[src/rtl/array_wr_queue_pkg.sv]
// Purpose: shared labels, default widths and the queued request type for array_wr_queue.
// Latency: n/a (declarations only).
// Backpressure: n/a.
package array_wr_queue_pkg;

  // Default geometry of the labeled storage array and its write queue.
  localparam int DATA_W_DEF = 16;
  localparam int IDX_W_DEF  = 2;
  localparam int DEPTH_DEF  = 4;
  localparam int CNT_W_DEF  = 8;

  // Request label encodings carried on in_lbl.
  localparam logic LBL_L = 1'b0;
  localparam logic LBL_H = 1'b1;

  // One queued write request at default widths; index sits above data.
  typedef struct packed {
    logic [IDX_W_DEF-1:0]  idx;
    logic [DATA_W_DEF-1:0] data;
  } wr_req_t;

endpackage

[src/rtl/array_wr_queue_mem.sv]
// Purpose: DEPTH x W request storage, one synchronous write port, one async read port.
// Latency: write lands at the clock edge; read is combinational from raddr.
// Backpressure: none; the owner decides when we is asserted.
//
// Ports:
//   clk    - clock
//   we     - write enable
//   waddr  - write slot
//   wdata  - write word
//   raddr  - read slot
//   rdata  - word stored at raddr
module array_wr_queue_mem #(
  parameter int DEPTH = 4,
  parameter int W     = 18,
  parameter int AW    = $clog2(DEPTH)
) (
  input  logic          clk,
  input  logic          we,
  input  logic [AW-1:0] waddr,
  input  logic [W-1:0]  wdata,
  input  logic [AW-1:0] raddr,
  output logic [W-1:0]  rdata
);

  // Storage is not reset: the top masks the read port whenever the queue is empty.
  logic [W-1:0] mem [DEPTH];

  always_ff @(posedge clk) begin
    if (we) begin
      mem[waddr] <= wdata;
    end
  end

  assign rdata = mem[raddr];

endmodule

[src/rtl/array_wr_queue.sv]
// Purpose: in-order write-request queue feeding the L-labeled array; H requests are dropped and counted.
// Latency: 1 cycle from accepted L request to out_*; show-ahead head, 1 request/cycle sustained.
// Backpressure: in_ready drops only when DEPTH entries are held (no bypass on pop); out_ready pops the head.
//
// Ports:
//   clk, reset          - clock, synchronous active-high reset
//   in_valid/in_ready   - request handshake
//   in_lbl              - request label (0 = L, 1 = H)
//   in_idx, in_data     - request payload, only ever stored for L requests
//   out_valid/out_ready - head handshake toward the array write port
//   out_idx, out_data   - head entry, zero when the queue is empty
//   drop_cnt, drop_err  - saturating count / sticky flag of dropped H requests
//   clr_err             - clears drop_cnt and drop_err (wins over a same-cycle drop)
module array_wr_queue
  import array_wr_queue_pkg::*;
#(
  parameter int DATA_W = DATA_W_DEF,
  parameter int IDX_W  = IDX_W_DEF,
  parameter int DEPTH  = DEPTH_DEF,
  parameter int CNT_W  = CNT_W_DEF
) (
  input  logic              clk,
  input  logic              reset,
  input  logic              in_valid,
  output logic              in_ready,
  input  logic              in_lbl,
  input  logic [IDX_W-1:0]  in_idx,
  input  logic [DATA_W-1:0] in_data,
  output logic              out_valid,
  input  logic              out_ready,
  output logic [IDX_W-1:0]  out_idx,
  output logic [DATA_W-1:0] out_data,
  output logic [CNT_W-1:0]  drop_cnt,
  output logic              drop_err,
  input  logic              clr_err
);

  localparam int PTR_W = $clog2(DEPTH);
  localparam int ENT_W = IDX_W + DATA_W;
  localparam logic [PTR_W:0]   FULL_CNT = (PTR_W+1)'(DEPTH);
  localparam logic [CNT_W-1:0] CNT_MAX  = {CNT_W{1'b1}};

  logic [PTR_W-1:0] wr_ptr;
  logic [PTR_W-1:0] rd_ptr;
  logic [PTR_W:0]   count;

  logic             accept;
  logic             push;
  logic             drop;
  logic             pop;
  logic [ENT_W-1:0] wdata;
  logic [ENT_W-1:0] rdata;

  // Both handshake flags come straight from the registered occupancy.
  assign in_ready  = (count != FULL_CNT);
  assign out_valid = (count != '0);

  // The label alone decides between enqueue and drop; payload never steers control.
  assign accept = in_valid && in_ready;
  assign push   = accept && (in_lbl == LBL_L);
  assign drop   = accept && (in_lbl == LBL_H);
  assign pop    = out_valid && out_ready;

  // Payload is forced to zero unless this is an L enqueue, so H bits never reach the storage port.
  assign wdata = push ? {in_idx, in_data} : '0;

  array_wr_queue_mem #(
    .DEPTH (DEPTH),
    .W     (ENT_W),
    .AW    (PTR_W)
  ) u_mem (
    .clk   (clk),
    .we    (push),
    .waddr (wr_ptr),
    .wdata (wdata),
    .raddr (rd_ptr),
    .rdata (rdata)
  );

  // Stale storage is hidden when empty so out_* read zero.
  assign out_idx  = out_valid ? rdata[ENT_W-1:DATA_W] : '0;
  assign out_data = out_valid ? rdata[DATA_W-1:0]     : '0;

  // Pointers wrap naturally because DEPTH is a power of two.
  always_ff @(posedge clk) begin
    if (reset) begin
      wr_ptr <= '0;
      rd_ptr <= '0;
      count  <= '0;
    end else begin
      if (push) begin
        wr_ptr <= wr_ptr + PTR_W'(1);
      end
      if (pop) begin
        rd_ptr <= rd_ptr + PTR_W'(1);
      end
      case ({push, pop})
        2'b10:   count <= count + (PTR_W+1)'(1);
        2'b01:   count <= count - (PTR_W+1)'(1);
        default: count <= count;
      endcase
    end
  end

  // Drop accounting: clr_err has priority over a drop in the same cycle.
  always_ff @(posedge clk) begin
    if (reset || clr_err) begin
      drop_cnt <= '0;
      drop_err <= 1'b0;
    end else if (drop) begin
      if (drop_cnt != CNT_MAX) begin
        drop_cnt <= drop_cnt + CNT_W'(1);
      end
      drop_err <= 1'b1;
    end
  end

endmodule

[config.mk]
export PLATFORM = asap7
export DESIGN_NAME = array_wr_queue
export DESIGN_NICKNAME = d
export VERILOG_FILES = /design/src/rtl/array_wr_queue_pkg.sv /design/src/rtl/array_wr_queue_mem.sv /design/src/rtl/array_wr_queue.sv
export SDC_FILE = /design/constraint.sdc
export NUM_CORES = 1
export LEC_CHECK = 0
export BUFFER_PORTS_ARGS = -buffer_cell BUFx3_ASAP7_75t_R
export CORE_MARGIN = 2
export CORE_UTILIZATION = 60
export CORNER = WC
export CTS_BUF_LIST = BUFx16f_ASAP7_75t_R
export CTS_CLUSTER_DIAMETER = 40
export DETAILED_ROUTE_END_ITERATION = 8
export MAX_ROUTING_LAYER = M5
export PLACE_DENSITY = 0.83
export SYNTH_ARGS = -nofsm -noshare
export SYNTH_HDL_FRONTEND = slang
export SYNTH_SLANG_ARGS = --single-unit
[constraint.sdc]
# times in ps, capacitances in fF
create_clock -name clk -period 630 [get_ports clk]
set_input_delay 189 -clock clk [delete_from_list [all_inputs] [get_ports clk]]
set_output_delay 189 -clock clk [all_outputs]
set_load 1 [all_outputs]
== Word-level counts from Yosys, hierarchy flattened ==
Memory sizes are Yosys's and may differ from the RTL's. A register that Yosys moved wholly into a read port is not among the register bits.
Cells that the tools add are included.

* Memory bits (read-only): 0
* Word-level logic and storage cells: 32
* Latch bits: 0
* Input bits: 24
* Memories kept: 1
* Bits in writable memories: 72
* Bits in registers: 16

{| class="wikitable"
|+ Memory list
! name !! words !! width !! read ports !! clocked after memory_dff !! write ports !! RTL line !! RTL
|-
| u_mem.mem || 4 || 18 || 1 || 1 || 1 || array_wr_queue_mem.sv:26 || <nowiki>logic [W-1:0] mem [DEPTH];</nowiki>
|}

* Bitwise operators: 1
* Reductions and logical operators: 8
* Multipliers: 0
* Divide/modulo/power cells: 0
* $lt $le $gt $ge: 0
* Eq/ne operators: 4
* Add/subtract/negate cells: 5
* Shift operators: 0
* Mux-type cells: 8

{| class="wikitable"
|+ Operator list
! kind !! number
|-
| 18-bit 2-to-1 mux || 1
|-
| 16-bit 2-to-1 mux || 1
|-
| 8-bit by 1-bit adder with 8-bit output, second input constant || 1
|-
| 8-bit inequality test, second input constant || 1
|-
| 2-bit 2-to-1 mux || 3
|-
| 3-bit case mux with 2 select lines || 1
|-
| 2-bit by 1-bit adder with 2-bit output, second input constant || 2
|-
| 1-bit logical AND || 4
|-
| 3-bit by 1-bit adder with 3-bit output, second input constant || 1
|-
| 3-bit inequality test, second input constant || 1
|-
| 3-bit nonzero test || 1
|-
| 3-bit by 1-bit subtractor with 3-bit output, second input constant || 1
|-
| 2-bit by 1-bit equality test with 1-bit output, second input constant || 1
|-
| 2-bit equality test, second input constant || 1
|-
| 1-bit 2-to-1 mux || 2
|-
| 2-bit AND reduction || 1
|-
| 2-bit nonzero test || 1
|-
| 1-bit logical OR || 1
|-
| 1-bit inverter || 1
|}

== Depth between registers and ports, before layout ==
Gate-level depths: netlist of the first run.

* Depth after elaboration: 5
* Gate-level depth with buffers: 6

== Modules after synthesis ==
From an unflattened synthesis of the first run, not the netlist that was laid out.

* Cells, all modules: 545
* Area total of the unflattened synthesis: 66.514 um^2

{| class="wikitable"
|+ Modules (own cells, without submodules)
! module !! instances !! sequential area each (um^2) !! area an instance (um^2) !! cells each
|-
| array_wr_queue_mem || 1 || 20.995 || 50.214 || 401
|-
| array_wr_queue || 1 || 4.666 || 16.300 || 144
|}

== Worst setup path after synthesis of the first run ==
No wires, ideal clock.

* Path kind: flip-flop to output port
* Start point: register with a tool-made name
* End point: output port out_data[10]
* Stages on the path, launching flop included: 5
* Slack: 152.4 ps
* Data required time: 441.0 ps
* Data arrival time: 288.6 ps
* Path through: DFFHQNx1 -> INVx1 -> BUFx2 -> OA211x2 -> OA21x2

{| class="wikitable"
|+ RTL lines
! element !! RTL line !! RTL
|-
| end, declared || array_wr_queue.sv:32 || <nowiki>output logic [DATA_W-1:0] out_data,</nowiki>
|}

== Worst setup path in the final report of the first run ==
* Start point: register count[1]
* End point: output port out_data[1]

* Word-level cells in the longest chain between the ends: 2

{| class="wikitable"
|+ RTL lines
! element !! RTL line !! RTL
|-
| start, declared || array_wr_queue.sv:45 || <nowiki>logic [PTR_W:0] count;</nowiki>
|-
| start signal, assigned || array_wr_queue.sv:98 || <nowiki>2'b10: count <= count + (PTR_W+1)'(1);</nowiki>
|-
| start signal, assigned || array_wr_queue.sv:99 || <nowiki>2'b01: count <= count - (PTR_W+1)'(1);</nowiki>
|-
| start signal, assigned || array_wr_queue.sv:100 || <nowiki>default: count <= count;</nowiki>
|-
| 3-bit nonzero test || array_wr_queue.sv:56 || <nowiki>assign out_valid = (count != '0);</nowiki>
|-
| 16-bit 2-to-1 mux || array_wr_queue.sv:82 || <nowiki>assign out_data = out_valid ? rdata[DATA_W-1:0] : '0;</nowiki>
|}

Every way passes these cells.

==> results of run 1 <==
-- flip-flops by register name (all words and copies together) (netlist names), named ones only --
name / count
rd_ptr: 2
drop_cnt: 8
wr_ptr: 2
drop_err: 1
u_mem.mem: 72
count: 3
-- cell usage after synthesis (5+ instances only) --
| library cell | number |
|---|---|
| DFFHQNx1 | 90 |
| INVx1 | 69 |
| AO21x1 | 59 |
| NAND2x1 | 40 |
| OA211x2 | 39 |
| OA21x2 | 39 |
| BUFx2 | 34 |
| AND3x1 | 26 |
| AOI21x1 | 22 |
| OR4x1 | 21 |
| AND4x1 | 18 |
| NOR2x1 | 10 |
| OR3x1 | 7 |
| BUFx3 | 6 |
| AND2x2 | 5 |
-- area by class of cell --
type	instances	area [um^2]	share of cell area
Clock inverter	6	0.3353	0.004697
Clock buffer	9	2.887	0.04043
Tap cell	74	2.158	0.03022
Multi-Input combinational cell	306	30.95	0.4335
Inverter	70	3.076	0.04309
Timing Repair Buffer	65	5.701	0.07984
Sequential cell	90	26.29	0.3682
-- how the worst max path moves through the flow --
stage	start	cells past startpoint	slack [ps]	to
floorplan	flop	4	152	out_data[10]
global placement	in_valid	5	95	u_mem.mem[3][5]
detailed placement	in_valid	5	87	u_mem.mem[3][6]
CTS	count[1]	4	22	out_data[1]
global route	count[1]	4	12	out_idx[1]
finish	count[1]	4	26	out_data[1]
-- metal layers --
layer  wire length [um]  up-vias  track usage
M7                    0        -            -
M6                    0        0            -
M5                   49        0      0.02595
M4                  154       45      0.02916
M3                  632      289       0.1510
M2                  462     2417       0.1626
M1                    -     1816            -
-- power breakdown --
part / internal, W / total (W) / leakage (nW) / switching [W]
sequential: 0.000178 / 0.000193 / 253 / 0.0000145
combinational: 0.0000448 / 0.0000813 / 601 / 0.0000359
clock: 0.0000783 / 0.000129 / 67.5 / 0.0000508
-- metrics by stage --
step | hold WS [ps] | total power [W] | worst slack [ps] | cells | utilization
after floorplan | 94.63 | 0.0002624 | 152.4 | 508 | -
after global placement | 96.43 | 0.0002749 | 95.02 | 605 | 0.6687
after detailed placement | 96.73 | 0.0002767 | 86.67 | 605 | 0.6687
after CTS | 97.37 | 0.0004032 | 22.09 | 620 | 0.7003
after global routing | 100.1 | 0.0004131 | 12.13 | 620 | 0.7003
final | 97.64 | 0.0004033 | 25.75 | 620 | 0.7003
-- cells in the final DEF (no fill, tap or decap), types with 5 or more instances in the layout --
cell / count
AND2x2: 5
AND3x1: 26
AND4x1: 18
AO21x1: 59
AOI21x1: 22
BUFx16f: 9
BUFx2: 9
BUFx3: 53
DFFHQNx1: 88
INVx1: 70
INVx2: 6
NAND2x1: 40
NOR2x1: 10
OA211x2: 39
OA21x2: 39
OR3x1: 7
OR4x1: 21
-- worst max-delay path: stages (launching register included) --
cell and delay [ps]:
DFFHQNx1 108, NAND3x1 95, BUFx3 75, OA21x2 42, BUFx3 26
-- logic make-up (layout without fill, tap and decap cells) --
| family | count (synthesis) | count (layout) | share of synthesized area |
|---|---|---|---|
| AO/OA/AOI/OAI | 168 | 168 | 0.2796 |
| AND/OR/NAND/NOR | 135 | 135 | 0.2002 |
| buffers and inverters | 112 | 150 | 0.09940 |
| flip-flops | 90 | 90 | 0.4132 |
| XOR/XNOR | 3 | 3 | 0.007576 |
==> summary.md, run 1 <==
| Metric | Value |
|---|---|
| Run status | completed |
| Max Fclk | between 1.5 and 2 GHz |
| Vias in the first global route | about 4,200 |
| Clk buf depth | 2 |
| Final instance area | 71.40 um^2 |
| Final HPWL DP | 869.3 um |
| Leak | around 920 nW |
| Crit Path Max Fanout | 13 |
| CTS buffer count | 9 |
| Total GRT Usage | 0.09860 |
| Netlist cell types | 30 |
| Worst skew pair latency | around 66 ps |
| Worst Tran Pin Value | about 230 ps |
| Final min period | 604.2 ps |
| Wirelength per Cell | ~2.1 um |
| # fillers | 499 |
| CTS tree | done |
| Clock-pin slew on the worst setup and hold paths | 16 ps |
| CTS Sinks | 90 |
| Area delta synth->final | 12.42% |
| Grt total ovfl | 0 |
| Register area share after synthesis | 0.4132 |
| DIE WIDTH | 14.29 um |
| Avg Cell Area, Syn | ~0.13 um^2 |
| ANT cells | 0 |
| Dpl cell area | about 68 um^2 |
| Total number of yosys warnings | 1 |
| Total wire length | ~1300 um |
| Worst path required time | roughly 440 ps |
| Remaining DRCs | 0 |
| PostCTS Resize Cnt | 0 |
| GPL Wtd Cong | 0.6129 |
| Final setup viols | 0 |
| Initial drt markers | 117 |
| HP Class | reg2reg |
| Synth Instances | 508 |
| Htree depth | 3 |
| Register bit total from synthesis | 90 |
| Post-CTS Setup Bufs | 0 |
| FFs w/ async S/R, synth | 0 |
| Launch point of the worst hold path | u_mem.mem[2][8] |
| Detail Route Antenna Nets | 0 |
| P per Cell Area | roughly 5600 mW/mm^2 |
| Crit Path Category | reg2out |
| Final Cycle Share | 0.9591 |
| Largest cells by area after synthesis | DFFHQNx1 41%, AO21x1 8.1%, OA211x2 7.2% |
| 1st-pass router iterations | 4 |
| Starting Density | 0.6229 |
| Startpoint Class | flop |
| Arrival time worst endpoint | a little over 400 ps |
| Mapped Nets | 532 |
| # IOs | 53 |
| Slew HR | 0.2744 |
| Total negative setup slack | 0 ps |
| Die height | 14.29 um |
| Worst R2R End | u_mem.mem[2][3] |
| Nets@finish | ~570 |
| Cell taking the most area after synthesis | DFFHQNx1 |
| Hold path endpoint | u_mem.mem[2][8] |
| Cts-stage hold buffer count | 0 |
| Yosys top cell area share | 0.4132 |
| Root Driver | BUFx16f |
| Fin. max-slew vios | 0 |
| Final setup skew | roughly 4.5 ps |
| Max cap viols | 0 |
| Reg-to-reg slack, setup | between 100 and 150 ps |
| Largest net degree at the start of global routing | 39 |
| Port bufs | between 50 and 60 |
| RR Startpoint | wr_ptr[1] |
| Post-Syn Area | 63.51 um^2 |
| Global-route wire length before repair | about 2100 um |
| Num rows | 37 |
| Vias per cell | 7.366 |
| Die area | just over 200 um^2 |
| Hold Path Cell Cnt | 2 |
| Ys flop type | DFFHQNx1 |
| Reg2Reg Depth | 5 |
| Crit. End Element | output pin |
| Hold Vio Cnt, Final | 0 |
| Layout cell share with drive strength beyond 1 | 0.3205 |
| Peak VDD IR | 2.374 mV |
| DR vias | around 4,600 |
| RSZ-0062 raised after global routing | no |
| Core outline area | ~100 um^2 |
Power figures use the tool's default switching activity.
==> inputs of run 2 (changes only) <==
==> constraint.sdc (replaced) <==
# times in ps, capacitances in fF
create_clock -name clk -period 630 [get_ports clk]
set_input_delay 0 -clock clk [delete_from_list [all_inputs] [get_ports clk]]
set_output_delay 0 -clock clk [all_outputs]
set_load 1 [all_outputs]
==> run 2 against run 1 <==
  * Total power increased by 1.7%
  * Clock power increased by 4%
  * Cell count increased by 5.8%
  * Sequential share of layout area decreased by 1.3 points
  * First-iteration DRC count increased by 20%
  * Critical path type unchanged
  * Largest cell class unchanged
==> summary.md, run 2 (synthesis results as in run 1) <==
| Metric | Value |
|---|---|
| ANT cells | 0 |
| DR vias | between 4,000 and 5,000 |
| Total power | 0.0004104 W |
| Vias per cell | 7.210 |
| CTS buffer count | 9 |
| Run status | completed |
| RR Startpoint | count[1] |
| Dpl ws | 153.3 ps |
| Die height | ~14 um |
| Worst skew pair latency | 66 ps |
| Largest net degree at the start of global routing | between 50 and 60 |
| RSZ-0062 raised after global routing | no |
| Final setup skew | 5.606 ps |
| Num rows | 37 |
| Port bufs | 52 |
| Commonest non-fill, non-tap cell in the layout | DFFHQNx1 |
| Vias in the first global route | 4,324 |
| Leak | roughly 950 nW |
| Worst Tran Pin Value | roughly 230 ps |
| Worst setup margin | about 140 ps |
| Clock-pin slew on the worst setup and hold paths | about 17 ps |
| Largest Register | u_mem.mem |
| Wire length on M4 | 121 um |
| Crit Path Max Fanout | 37 |
| Initial drt markers | 140 |
| # IOs | 53 |
| P per Cell Area | approximately 5500 mW/mm^2 |
| Total GRT Usage | 0.09814 |
| Reg2Reg Depth | 5 |
| Hold Vio Cnt, Final | 0 |
| Clk buf depth | 2 |
| Most frequent cells in the layout | 88 x DFFHQNx1, 69 x INVx1, 59 x AO21x1 |
| Startpoint Class | flop |
| Htree depth | 3 |
| Peak VDD IR | approximately 3 mV |
| Total negative setup slack | 0 ps |
| Hold_ws | 1.487 ps |
| Slowest stage cell, crit path | DFFHQNx3 |
| Max reg flops | 72 |
| Die area | between 200 and 250 um^2 |
| Wirelength per Cell | about 2.0 um |
| 1st-pass router iterations | 3 |
| Worst R2R End | u_mem.mem[0][3] |
| Root Driver | BUFx16f |
| Max cap viols | 0 |
| Crit Path Category | reg2out |
| Remaining DRCs | 0 |
| Detail Route Antenna Nets | 0 |
| Final Cycle Share | 0.7856 |
| Worst setup endpoint | out_data[15] |
| Reg-to-reg slack, setup | roughly 150 ps |
| Area delta synth->final | 16.51% |
| Final setup viols | 0 |
| DIE WIDTH | ~14 um |
| Max Fclk | 2.021 GHz |
| Crit-path max cell delay | roughly 170 ps |
| Starting Density | 0.6229 |
| Worst path required time | 630 ps |
| Arrival time worst endpoint | 495 ps |
| Core outline area | 102.0 um^2 |
| Total wire length | 1287 um |
| Ordered cell list for the critical path | BUFx5 > NAND2x1 > OA211x2 > OA21x2 > BUFx3 |
| CTS Sinks | 90 |
| Slew HR | 0.2666 |
| CTS tree | done |
| Layout cell share with drive strength beyond 1 | 0.3643 |
| Biggest regs | u_mem.mem (72), drop_cnt (8), count (3) |
| Routed length on M2 | 499 um |
| Post-CTS Setup Bufs | 0 |
| Dpl cells | approximately 600 |
| Nets@finish | roughly 600 |
| Crit. End Element | output pin |
| Number of cells in the finished layout apart from fillers | roughly 660 |
| Global-route wire length before repair | between 2000 and 2500 um |
| Final HPWL DP | approximately 810 um |
| HP Class | in2reg |
| Hold Path Cell Cnt | 3 |
| GPL Wtd Cong | 0.6034 |
| Final min period | approximately 490 ps |
| M3 wire length | about 620 um |
| Fin. max-slew vios | 0 |
| Grt total ovfl | 0 |
==> run 2: timing repair <==
action | 4_1_cts | 5_1_grt
gates resized for setup | 0 | 0
hold endpoints to repair | 68 | 1
hold buffers | 38 | 1
==> run 2: metal layers <==
metal  up-vias  part of all wire  track usage
M5           0             0.035      0.02440
M6           0                 0            -
M2        2538              0.39       0.1750
M7           -                 0            -
M3         264              0.48       0.1455
M1        1887                 -            -
M4          41             0.094      0.02215
==> run 2: worst min path at each step <==
| stage | from | endpoint | slack, ps |
|---|---|---|---|
| 3_5_place_dp | reset | count[1] | 38 |
| 2_1_floorplan | in_data[0] | u_mem.mem[0][0] | 13 |
| 4_1_cts | in_data[8] | u_mem.mem[0][8] | 0.4 |
| 5_1_grt | in_idx[0] | u_mem.mem[0][16] | 3 |
| 6_report | in_idx[0] | u_mem.mem[0][16] | 1 |
| 3_3_place_gp | reset | count[1] | 38 |
==> run 2: where the power goes <==
| group | switching [W] | internal, W | total, W |
|---|---|---|---|
| clock network | 0.0000542 | 0.0000794 | 0.000134 |
| logic | 0.0000366 | 0.0000470 | 0.0000842 |
| registers | 0.0000142 | 0.000178 | 0.000192 |
| total | 0.000105 | 0.000304 | 0.000410 |
==> run 2: stage by stage <==
stage	utilization	cell area [um^2]
after floorplan	-	63.51
after global placement	0.6650	67.80
after detailed placement	0.6650	67.80
after CTS	0.7250	73.92
after global routing	0.7257	73.99
final	0.7257	73.99
==> run 2: critical path, delay by kind of cell, from the launching register on <==
kind	cells	cell delay (ps)
buf+inv	2	129
simple gates	1	20
compound gates	2	94
flops	1	171
==> run 2: final cells by class <==
class / instances / area [um^2]
clock buffer: 9 / 2.887
sequential: 90 / 26.29
multi-input combinational: 306 / 30.95
timing repair buffer: 100 / 8.165
inverter: 70 / 3.076
tap: 74 / 2.158
clock inverter: 7 / 0.4666
fill: 515 / 27.96
==> inputs of run 3 (changes only) <==
Settings changed: CORE_UTILIZATION 60 to 59, PLACE_DENSITY 0.83 to 0.82.
Clock period 630 ps to 502 ps, I/O delays scaled along.
==> run 3 against run 2 <==
  * Sequential cell count is the same
  * Combinational power grew 26%
  * Via count grew 1.9%
  * Routed wire length grew 3.5%
  * Setup slack lost 69 ps
  * Global-route usage grew 0.41 points
  * Core utilization shrank 0.43 points
  * Critical path depth is the same
  * Clock power grew 22%
  * Total power grew 24%
  * Register-to-register slack lost 88 ps
  * Highest routed layer unchanged
==> summary.md, run 3 (synthesis results as in run 1) <==
| Metric | Value |
|---|---|
| Run status | completed |
| RR Startpoint | count[1] |
| CTS Sinks | 90 |
| Reg2Reg Depth | 5 |
| DR vias | just under 5,000 |
| Final instance area | 74.33 um^2 |
| P per Cell Area | 6873 mW/mm^2 |
| Biggest regs | u_mem.mem (72), drop_cnt (8), count (3) |
| Port bufs | between 50 and 60 |
| Reg-to-reg slack, setup | 66 ps |
| Initial drt markers | 153 |
| Hold Vio Cnt, Final | 0 |
| Delay-heaviest family, CP | simple AND/OR/NAND/NOR gates |
| Slowest stage cell, crit path | DFFHQNx1 |
| Post-CTS Setup Bufs | 0 |
| Worst Tran Pin Value | 230.5 ps |
| Arrival time worst endpoint | between 400 and 500 ps |
| Leak | about 960 nW |
| Largest Register | u_mem.mem |
| Worst path required time | 546 ps |
| Crit Path Max Fanout | 18 |
| Area delta synth->final | 17.03% |
| Core outline area | a little over 100 um^2 |
| Post-layout util | 0.7214 |
| CP Buf/Inv Count | 1 |
| RSZ-0062 raised after global routing | no |
| Crit Path Category | reg2reg |
| Vias in the first global route | about 4,400 |
| Commonest non-fill, non-tap cell in the layout | DFFHQNx1 |
| DIE WIDTH | 14.38 um |
| CTS tree | done |
| Total GRT Usage | 0.1023 |
| Final setup viols | 0 |
| Final min period | ~440 ps |
| # fillers | between 500 and 600 |
| CTS buffer count | 9 |
| Die height | about 14 um |
| Clock-pin slew on the worst setup and hold paths | 17 ps |
| Final HPWL DP | 873.7 um |
| Ordered cell list for the critical path | AND2x4 > AOI211x1 > BUFx2 > AND2x2 > AO21x1 |
| Largest net degree at the start of global routing | 47 |
| Slew HR | 0.2797 |
| Max reg flops | between 70 and 80 |
| # IOs | 53 |
| Dpl cell area | approximately 70 um^2 |
| Max cap viols | 0 |
| Fin. max-slew vios | 0 |
| Max Fclk | 2.296 GHz |
| Total power | between 0.0005 and 0.0006 W |
| Layout cell share with drive strength beyond 1 | 0.3646 |
| HP Class | in2reg |
| Most frequent cells in the layout | 88 x DFFHQNx1, 72 x INVx1, 59 x AO21x1 |
| Htree depth | 3 |
| Num rows | 37 |
| Root Driver | BUFx16f |
| Grt total ovfl | 0 |
| Global-route wire length before repair | between 2000 and 2500 um |
| Die area | 206.6 um^2 |
| Launch point of the worst hold path | in_valid |
| Wirelength per Cell | ~2.0 um |
| Remaining DRCs | 0 |
| Startpoint Class | flop |
| Worst R2R End | u_mem.mem[0][2] |
| Hold path endpoint | count[1] |
| Nets@finish | 606 |
| Final Cycle Share | 0.8677 |
| 1st-pass router iterations | 4 |
| Clk buf depth | 2 |
| Crit. End Element | flop |
| ANT cells | 0 |
| Worst skew pair latency | 65 ps |
| Starting Density | 0.6164 |
| GPL Wtd Cong | 0.5984 |
| Final setup skew | ~4.5 ps |
| Hold Path Cell Cnt | 4 |
| Total negative setup slack | 0 ps |
| Crit-path max cell delay | ~110 ps |
| Vias per cell | about 7.3 |
| Detail Route Antenna Nets | 0 |
| Total wire length | ~1300 um |
| Peak VDD IR | about 3.6 mV |
run 3: cell count changes in the layout (fill, tap and decap cells not counted):
cell,delta
BUFx3,+1
BUFx5,+1
INVx1,+3
BUFx2,+3
INVx2,-2
INVx5,-1
run 3: report_power, final:
group / switching (W) / internal (W)
Sequential: 0.0000184 / 0.000223
Clock: 0.0000642 / 0.0000987
Combinational: 0.0000461 / 0.0000590
run 3: routing by layer:
metal | routed length, um | global-route usage
M2 | 492 | 0.1740
M3 | 659 | 0.1597
M4 | 132 | 0.01904
M5 | 48 | 0.02795
M6 | 0 | -
M7 | 0 | -
run 3: how the worst max path moves through the flow:
| stage | cells after the start | from | end | slack [ps] |
|---|---|---|---|---|
| final | 5 | count[1] | u_mem.mem[0][2] | 66 |
| after global routing | 5 | count[1] | u_mem.mem[0][5] | 47 |
| after CTS | 5 | count[1] | u_mem.mem[0][5] | 69 |
| after detailed placement | 5 | count[1] | u_mem.mem[0][5] | 67 |
| after global placement | 5 | count[1] | u_mem.mem[0][4] | 76 |
| after floorplan | 6 | count[1] | u_mem.mem[3][10] | 104 |
run 3: worst reg2reg max path: stages, from the launching register on:
cell and delay, ps:
DFFHQNx1 109, AND2x4 57, AOI211x1 45, BUFx2 72, AND2x2 84, AO21x1 47
run 3: repair_timing:
item                                    in CTS  in global routing
endpoints found under the setup margin       0                  0
hold buffers                                40                  0
endpoints found under the hold margin       68                  0
gates resized for setup                      0                  0
run 3: layout make-up:
cell class | instances | area (um^2) | area share
clock buffers | 9 | 2.887 | 0.03884
flip-flops and latches | 90 | 26.29 | 0.3537
repair buffers | 105 | 8.588 | 0.1155
clock inverters | 7 | 0.3791 | 0.005100
multi-input cells | 306 | 30.95 | 0.4164
inverters | 70 | 3.076 | 0.04139
well taps | 74 | 2.158 | 0.02903
run 3: stage by stage:
step | cells | hold WS [ps] | worst slack (ps)
after CTS | 661 | 5.314 | 69.12
after global routing | 661 | 8.192 | 47.19
after global placement | 605 | 37.57 | 76.04
after floorplan | 508 | 12.73 | 104.0
after detailed placement | 605 | 39.26 | 66.91
final | 661 | 5.908 | 66.40
